<file path="src/rtl/multicycle_control.sv">
// multicycle_control: multi-cycle LEGv8 sequencer.
// Walks each instruction through fetch, decode, execute, memory and write-back,
// drives the datapath enables, owns the shared memory req/ack port and counts
// retired instructions.
module multicycle_control #(
  parameter int CNT_W = 32
) (
  input  logic             clk_i,
  input  logic             reset_n_i,
  input  logic [10:0]      inst31_21_i,
  input  logic             zero_i,
  input  logic             mem_ack_i,
  output logic             mem_req_o,
  output logic             mem_we_o,
  output logic             i_or_d_o,
  output logic             IRWrite_o,
  output logic             PCWrite_o,
  output logic [1:0]       PCSrc_o,
  output logic [1:0]       ALUOp_o,
  output logic             ALUSrc_o,
  output logic             Reg2Loc_o,
  output logic             RegWrite_o,
  output logic             MemtoReg_o,
  output logic             trap_o,
  output logic             retired_o,
  output logic [CNT_W-1:0] retire_cnt_o
);

  typedef enum logic [3:0] {
    IDLE    = 4'd0,
    FETCH   = 4'd1,
    DECODE  = 4'd2,
    EX_R    = 4'd3,
    EX_I    = 4'd4,
    EX_ADDR = 4'd5,
    MEM_RD  = 4'd6,
    MEM_WR  = 4'd7,
    WB_R    = 4'd8,
    WB_LD   = 4'd9,
    BR_CBZ  = 4'd10,
    BR_B    = 4'd11,
    TRAP    = 4'd12
  } state_e;

  state_e           state_q, state_d;
  logic [CNT_W-1:0] retire_cnt_q, retire_cnt_d;
  logic             isStur;

  // LDUR and STUR differ only in bit 1; the IR holds the opcode until the next fetch.
  assign isStur = (inst31_21_i == 11'b11111000000);

  // State and retire counter registers; reset forces IDLE so every output drops at once.
  always_ff @(posedge clk_i or negedge reset_n_i) begin
    if (!reset_n_i) begin
      state_q      <= IDLE;
      retire_cnt_q <= '0;
    end else begin
      state_q      <= state_d;
      retire_cnt_q <= retire_cnt_d;
    end
  end

  // Next-state logic: opcode decode in DECODE, handshake waits in the memory states.
  always_comb begin
    state_d = state_q;
    case (state_q)
      IDLE:    state_d = FETCH;
      FETCH:   if (mem_ack_i) state_d = DECODE;
      DECODE: begin
        casez (inst31_21_i)
          11'b10001011000,
          11'b11001011000,
          11'b10001010000,
          11'b10101010000: state_d = EX_R;
          11'b1001000100?: state_d = EX_I;
          11'b11111000010,
          11'b11111000000: state_d = EX_ADDR;
          11'b10110100???: state_d = BR_CBZ;
          11'b000101?????: state_d = BR_B;
          default:         state_d = TRAP;
        endcase
      end
      EX_R:    state_d = WB_R;
      EX_I:    state_d = WB_R;
      EX_ADDR: state_d = isStur ? MEM_WR : MEM_RD;
      MEM_RD:  if (mem_ack_i) state_d = WB_LD;
      MEM_WR:  if (mem_ack_i) state_d = FETCH;
      WB_R:    state_d = FETCH;
      WB_LD:   state_d = FETCH;
      BR_CBZ:  state_d = FETCH;
      BR_B:    state_d = FETCH;
      TRAP:    state_d = TRAP;
      default: state_d = IDLE;
    endcase
  end

  // Datapath controls decoded from the state; FETCH/MEM_WR completions and CBZ PCWrite follow their inputs.
  always_comb begin
    mem_req_o  = 1'b0;
    mem_we_o   = 1'b0;
    i_or_d_o   = 1'b0;
    IRWrite_o  = 1'b0;
    PCWrite_o  = 1'b0;
    PCSrc_o    = 2'b00;
    ALUOp_o    = 2'b00;
    ALUSrc_o   = 1'b0;
    Reg2Loc_o  = 1'b0;
    RegWrite_o = 1'b0;
    MemtoReg_o = 1'b0;
    trap_o     = 1'b0;
    retired_o  = 1'b0;
    case (state_q)
      FETCH: begin
        mem_req_o = 1'b1;
        IRWrite_o = mem_ack_i;
        PCWrite_o = mem_ack_i;
      end
      EX_R: begin
        ALUOp_o = 2'b10;
      end
      EX_I: begin
        ALUOp_o  = 2'b10;
        ALUSrc_o = 1'b1;
      end
      EX_ADDR: begin
        ALUSrc_o  = 1'b1;
        Reg2Loc_o = isStur;
      end
      MEM_RD: begin
        mem_req_o = 1'b1;
        i_or_d_o  = 1'b1;
      end
      MEM_WR: begin
        mem_req_o = 1'b1;
        mem_we_o  = 1'b1;
        i_or_d_o  = 1'b1;
        retired_o = mem_ack_i;
      end
      WB_R: begin
        RegWrite_o = 1'b1;
        retired_o  = 1'b1;
      end
      WB_LD: begin
        RegWrite_o = 1'b1;
        MemtoReg_o = 1'b1;
        retired_o  = 1'b1;
      end
      BR_CBZ: begin
        ALUOp_o   = 2'b01;
        Reg2Loc_o = 1'b1;
        PCSrc_o   = 2'b01;
        PCWrite_o = zero_i;
        retired_o = 1'b1;
      end
      BR_B: begin
        PCSrc_o   = 2'b10;
        PCWrite_o = 1'b1;
        retired_o = 1'b1;
      end
      TRAP: begin
        trap_o = 1'b1;
      end
      default: ;
    endcase
  end

  // Retire counter advances on every retired pulse and wraps naturally.
  always_comb begin
    retire_cnt_d = retire_cnt_q;
    if (retired_o) retire_cnt_d = retire_cnt_q + CNT_W'(1);
  end

  assign retire_cnt_o = retire_cnt_q;

endmodule

</file>
<file path="config.mk">
export PLATFORM = ihp-sg13g2
export DESIGN_NAME = multicycle_control
export DESIGN_NICKNAME = d
export VERILOG_FILES = /design/src/rtl/multicycle_control.sv
export SDC_FILE = /design/constraint.sdc
export NUM_CORES = 1
export LEC_CHECK = 0
export CAP_MARGIN = 20
export CORE_MARGIN = 25
export CORE_UTILIZATION = 40
export DETAILED_ROUTE_END_ITERATION = 8
export DONT_BUFFER_PORTS = 1
export MAX_ROUTING_LAYER = Metal4
export PLACE_DENSITY = 0.55
export SLEW_MARGIN = 15
export SYNTH_ARGS = -nofsm -noshare
export SYNTH_HDL_FRONTEND = slang
export SYNTH_SLANG_ARGS = --single-unit
</file>
<file path="constraint.sdc">
create_clock -name clk_i -period 1.09 [get_ports clk_i]
set_input_delay 0 -clock clk_i [delete_from_list [all_inputs] [get_ports clk_i]]
set_output_delay 0 -clock clk_i [all_outputs]
set_load 0.01 [all_outputs]
</file>
* Word-level counts from Yosys, hierarchy flattened *
Cells that the tools add are included.

cells by class
  add/subtract/negate cells = 1
  multiply operators = 0
  div/mod/pow operators = 0
  order comparisons = 0
  equality and inequality tests = 24
  shift operators = 0
  muxes and demuxes = 19
  bitwise operators = 0
  reduce and logical (&&, ||, !) cells = 11

operators with widths
  cell                                                 number
  equality test 11 bit, second input constant          6
  adder 32 x 1 -> 32 bit, second input constant        1
  one-hot mux 4 bit (8 select lines)                   1
  equality test 4 bit, second input constant           5
  one-hot mux 4 bit (5 select lines)                   1
  equality test 4 x 3 -> 1 bit, second input constant  4
  2-to-1 mux 4 bit                                     3
  equality test 10 bit, second input constant          1
  OR reduction 2 bit                                   5
  2-to-1 mux 1 bit                                     9
  equality test 4 x 2 -> 1 bit, second input constant  2
  equality test 8 bit, second input constant           1
  one-hot mux 2 bit (2 select lines)                   2
  OR reduction 4 bit                                   2
  equality test 6 x 3 -> 1 bit, second input constant  1
  inequality test 2 bit, second input constant         3
  OR reduction 5 bit                                   1
  equality test 4 x 1 -> 1 bit, second input constant  1
  zero test 4 bit                                      1
  one-hot mux 1 bit (2 select lines)                   2
  one-hot mux 1 bit (3 select lines)                   1
  AND reduction 3 bit                                  1
  OR reduction 3 bit                                   1

storage, ports and cells
  register bits after elaboration = 36
  bits in latches = 0
  memory bits (writable) = 0
  ROM bits = 0
  input bits = 15
  output and inout bits = 47
  word-level logic and storage cells = 57
  memories kept = 0

* Depth between registers and ports, before layout *
  depth after elaboration = 4
  depth in mapped cells = 7
  gate-level depth less buffers = 5

* Worst setup path after synthesis *
OpenSTA, ideal clock, no wires.

  path type = flip-flop to flip-flop
  start = register state_q[2]
  end = register retire_cnt_q[16], in the netlist retire_cnt_o[16]
  library setup time = 0.124 ns
  arrival time = 0.999 ns
  data required time = 0.966 ns
  slack = -0.033 ns
  cell stages (with the launch flop) = 8
  path buffers = 2
  clock period less this slack = 1.123 ns
  cells stage by stage = dfrbpq_1 nand3b_1 o21ai_1 buf_2 and4_1 buf_8 nand4_1 xnor2_1

between the ends
  word-level cells in the longest chain between the ends = 3
  elaborated cells between the ends (all ways) = 7
  classes of those cells = eq/ne: 5; mux: 1; reduce/logical: 1

ends and longest elaborated chain
  element                                 line  text
  start: declaration                      45    state_e state_q, state_d;
  start signal: assignment                58    state_q <= state_d;
  equality test 4 bit                     112   case (state_q)
  OR reduction 4 bit (no source line)     --
  one-hot mux 1 bit (2 select lines) (*)  112
  net retired_o                           25    output logic retired_o,
  end signal: assignment                  59    retire_cnt_q <= retire_cnt_d;
  end: declaration                        46    logic [CNT_W-1:0] retire_cnt_q, retire_cnt_d;

The timed path passes the listed nets; every way through them passes the cells marked *.
A chain may end at the register's enable or synchronous reset.

* Worst setup path in the final report *
  start = register state_q[3]
  end = register retire_cnt_q[29], in the netlist retire_cnt_o[29]

between the ends
  word-level cells in the longest chain between the ends = 3
  elaborated cells between the ends (all ways) = 7
  classes of those cells = eq/ne: 5; mux: 1; reduce/logical: 1

ends and longest elaborated chain
  element                                 line
  equality test 4 bit                     112
  OR reduction 4 bit (no source line)     --
  one-hot mux 1 bit (2 select lines) (*)  112

Every way passes the cells marked *; elsewhere a longest branch is shown, timed or not.

==> flow_summary.json <==
{
  "status": "finished, violations left",
  "failed_checks": "setup timing",
  "max-cap-violations": 0,
  "yosysMostFrequentCell": "dfrbpq_1",
  "max_slew.worst_pin.slew_ps": 238,
  "rr_startpoint": "state_q[3]",
  "hold_path.class": "primary input to flop",
  "synth_area_per_cell_um2": 16.8,
  "core_area_mm2": 0.00853,
  "firstDrtPassIters": 4,
  "irDropWorstVdd_uv": 12300,
  "drv_fanout": 0,
  "setup_viol": 25,
  "io_buffers": 0,
  "layout-drive-gt1-share": 0.210,
  "synth.top_cells.by_area": "dfrbpq_1 49%, xnor2_1 8.1%, xor2_1 4.9%, nand4_1 4.6%, nor2_1 4.3%",
  "crit_required_ps": 1200,
  "grt_usage": 0.0741,
  "num_io_pins": 62,
  "die_x_um": 145,
  "period_share": 1.12,
  "synth_seq_cells": 36,
  "slew_headroom": 0.905,
  "area_delta_synth_final_pct": 27.1,
  "ys_warn_count": 1,
  "syn_area_mm2": 0.00359,
  "power_frac_clock": 0.165,
  "synth-seq-area-share": 0.492,
  "skew_ps": 7.12,
  "num_vias": 1863,
  "placed_cells": 269,
  "drc_errors": 0,
  "r2r-end": "retire_cnt_o[29]",
  "clk-insertion-delay-late_ps": 230,
  "ys_top_cells_by_count": "36 x dfrbpq_1, 21 x nor2_1, 20 x xnor2_1, 15 x nand4_1, 14 x nand2_1",
  "switching_power_w": 0.00104,
  "max_clock_freq_mhz": 823,
  "clk_pin_slew_ps": 40,
  "crit_type": "flop to flop",
  "netlist.area_leader.share": 0.492,
  "p_leak_nw": 269,
  "yosysTopAreaCell": "dfrbpq_1",
  "antenna_found_initial": 0,
  "wl_mm": 8.43,
  "cts_sinks": 36,
  "num_rows": 24,
  "dr.first_iter.drc_count": 121,
  "cts_buffers": 9,
  "timing.final.crit_period_ps": 1220,
  "h-tree-depth": 3,
  "internal-power_w": 0.00295,
  "tritoncts": "built",
  "antenna_left": 0,
  "final_core_util": 0.534,
  "diodes": 0,
  "synth_nets": 228,
  "startpoint": "state_q[3]",
  "yosysUniqueCellTypes": 32,
  "wire_per_inst_um": 27.6,
  "power_w": 0.00400,
  "finalHoldViolCount": 0,
  "slew_violations": 0,
  "grt_max_degree": 37,
  "pwr-share-comb": 0.309,
  "fin_cells": 305,
  "place_ws_ps": -125,
  "startpoint_type": "flop",
  "cts_root_buf": "buf_4",
  "hpwlAfterDp_mm": 6.16,
  "multi_input_area_mm2": 0.00181,
  "die-area_mm2": 0.0209,
  "worst_slack_ps": -126,
  "grt_overflow": 0,
  "r2r_cells": 7,
  "crit_fanout": 7,
  "via_per_inst": 6.11,
  "synthFlopType": "dfrbpq_1",
  "rsz0062_at_grt": "true",
  "clk_path_buf_depth": 2,
  "endpoint": "retire_cnt_o[29]",
  "sw_frac_of_total": 0.261,
  "nWellTaps": 0,
  "rrSetupSlack_ps": -130,
  "die_h_um": 145,
  "ff_latch_area_mm2": 0.00178,
  "seqPwrFrac": 0.526,
  "fin_nets": 315,
  "worstPathArrival_ps": 1330,
  "powerDensity_mw_per_mm2": 877,
  "initial_core_util": 0.420,
  "synth_cells": 213,
  "grt_pass1_vias": 1837,
  "fillers": 489,
  "place.gp.congestion": 0.697,
  "end_kind": "flop",
  "grt_pass1_wl_mm": 12.5
}
per-stage QoR:
step                hold slack (ps)  TNS [ps]  instance area, µm²
floorplan                      86.5     -6.72                3600
global placement                110      -743                3990
detailed placement              112     -1230                3990
CTS                            7.94     -3250                4450
global route                   11.0     -3870                4560
finish                         18.9      -904                4560
cell type report:
type                            instances  area share
Multi-Input combinational cell        160       0.397
Sequential cell                        36       0.390
Timing Repair Buffer                   85       0.164
Clock buffer                           12      0.0334
Inverter                                8      0.0104
Clock inverter                          4     0.00478
cell families (layout without fill, tap and decap cells):
family / Yosys count / count (layout) / share of synthesized area
AOI/OAI and AO/OA: 15 / 15 / 0.0415
xor gates and xnor gates: 32 / 32 / 0.130
buffers and inverters: 17 / 109 / 0.0375
DFF: 36 / 36 / 0.492
muxes: 1 / 1 / 0.00506
and+or+nand+nor: 112 / 112 / 0.295
how the worst min path moves through the flow:
stage	cells after the start	to	slack, ps	startpoint
2_1_floorplan	2	IRWrite_o	90	mem_ack_i
5_1_grt	3	state_q[1]	10	mem_ack_i
6_report	3	state_q[1]	20	mem_ack_i
3_3_place_gp	2	IRWrite_o	110	mem_ack_i
3_5_place_dp	2	IRWrite_o	110	mem_ack_i
4_1_cts	3	state_q[1]	8	mem_ack_i
layer usage:
metal / wire [µm] / vias up / global-route usage
Metal2: 4590 / 861 / 0.143
Metal5: 0 / - / -
Metal3: 3570 / 57 / 0.0778
Metal1: - / 945 / -
Metal4: 264 / 0 / 0.000642
worst max-delay path, cell delays in order (launching register included):
cell and delay [ps]:
dfrbpq_2 190, nand3b_1 100, o21ai_1 100, buf_2 110
and4_2 240, buf_2 110, nand4_1 130, xnor2_1 120
placed cells by master, fill, tap and decap left out, types with 7 or more instances in the layout:
| cell | count |
|---|---|
| dfrbpq_2 | 7 |
| xnor2_1 | 20 |
| inv_1 | 10 |
| buf_4 | 12 |
| buf_2 | 12 |
| nor2_1 | 14 |
| nand2_1 | 12 |
| buf_1 | 68 |
| nor3_2 | 8 |
| dfrbpq_1 | 29 |
| xor2_1 | 12 |
| nand4_1 | 15 |
| nand2b_1 | 8 |
| nor2_2 | 7 |
| nand3_1 | 9 |
power groups by stage:
stage               Combinational (W)  Sequential [W]  Clock, W
finish                        0.00123         0.00210  0.000660
global route                  0.00135         0.00212  0.000736
CTS                           0.00114         0.00210  0.000679
detailed placement           0.000958         0.00212         0
global placement             0.000934         0.00212         0
floorplan                    0.000566         0.00218         0
what timing repair did:
item	in CTS	in global routing
pin swaps	14	7
endpoints found under the hold margin	38	0
endpoints found under the setup margin	33	38
hold buffers	2	0
setup buffers	12	2
gates resized for setup	26	20
state kept, by name, summed over array words and instances (netlist names):
register      flops
retire_cnt_o     32
state_q           4
No activity file was read; power rests on OpenSTA's default activity.
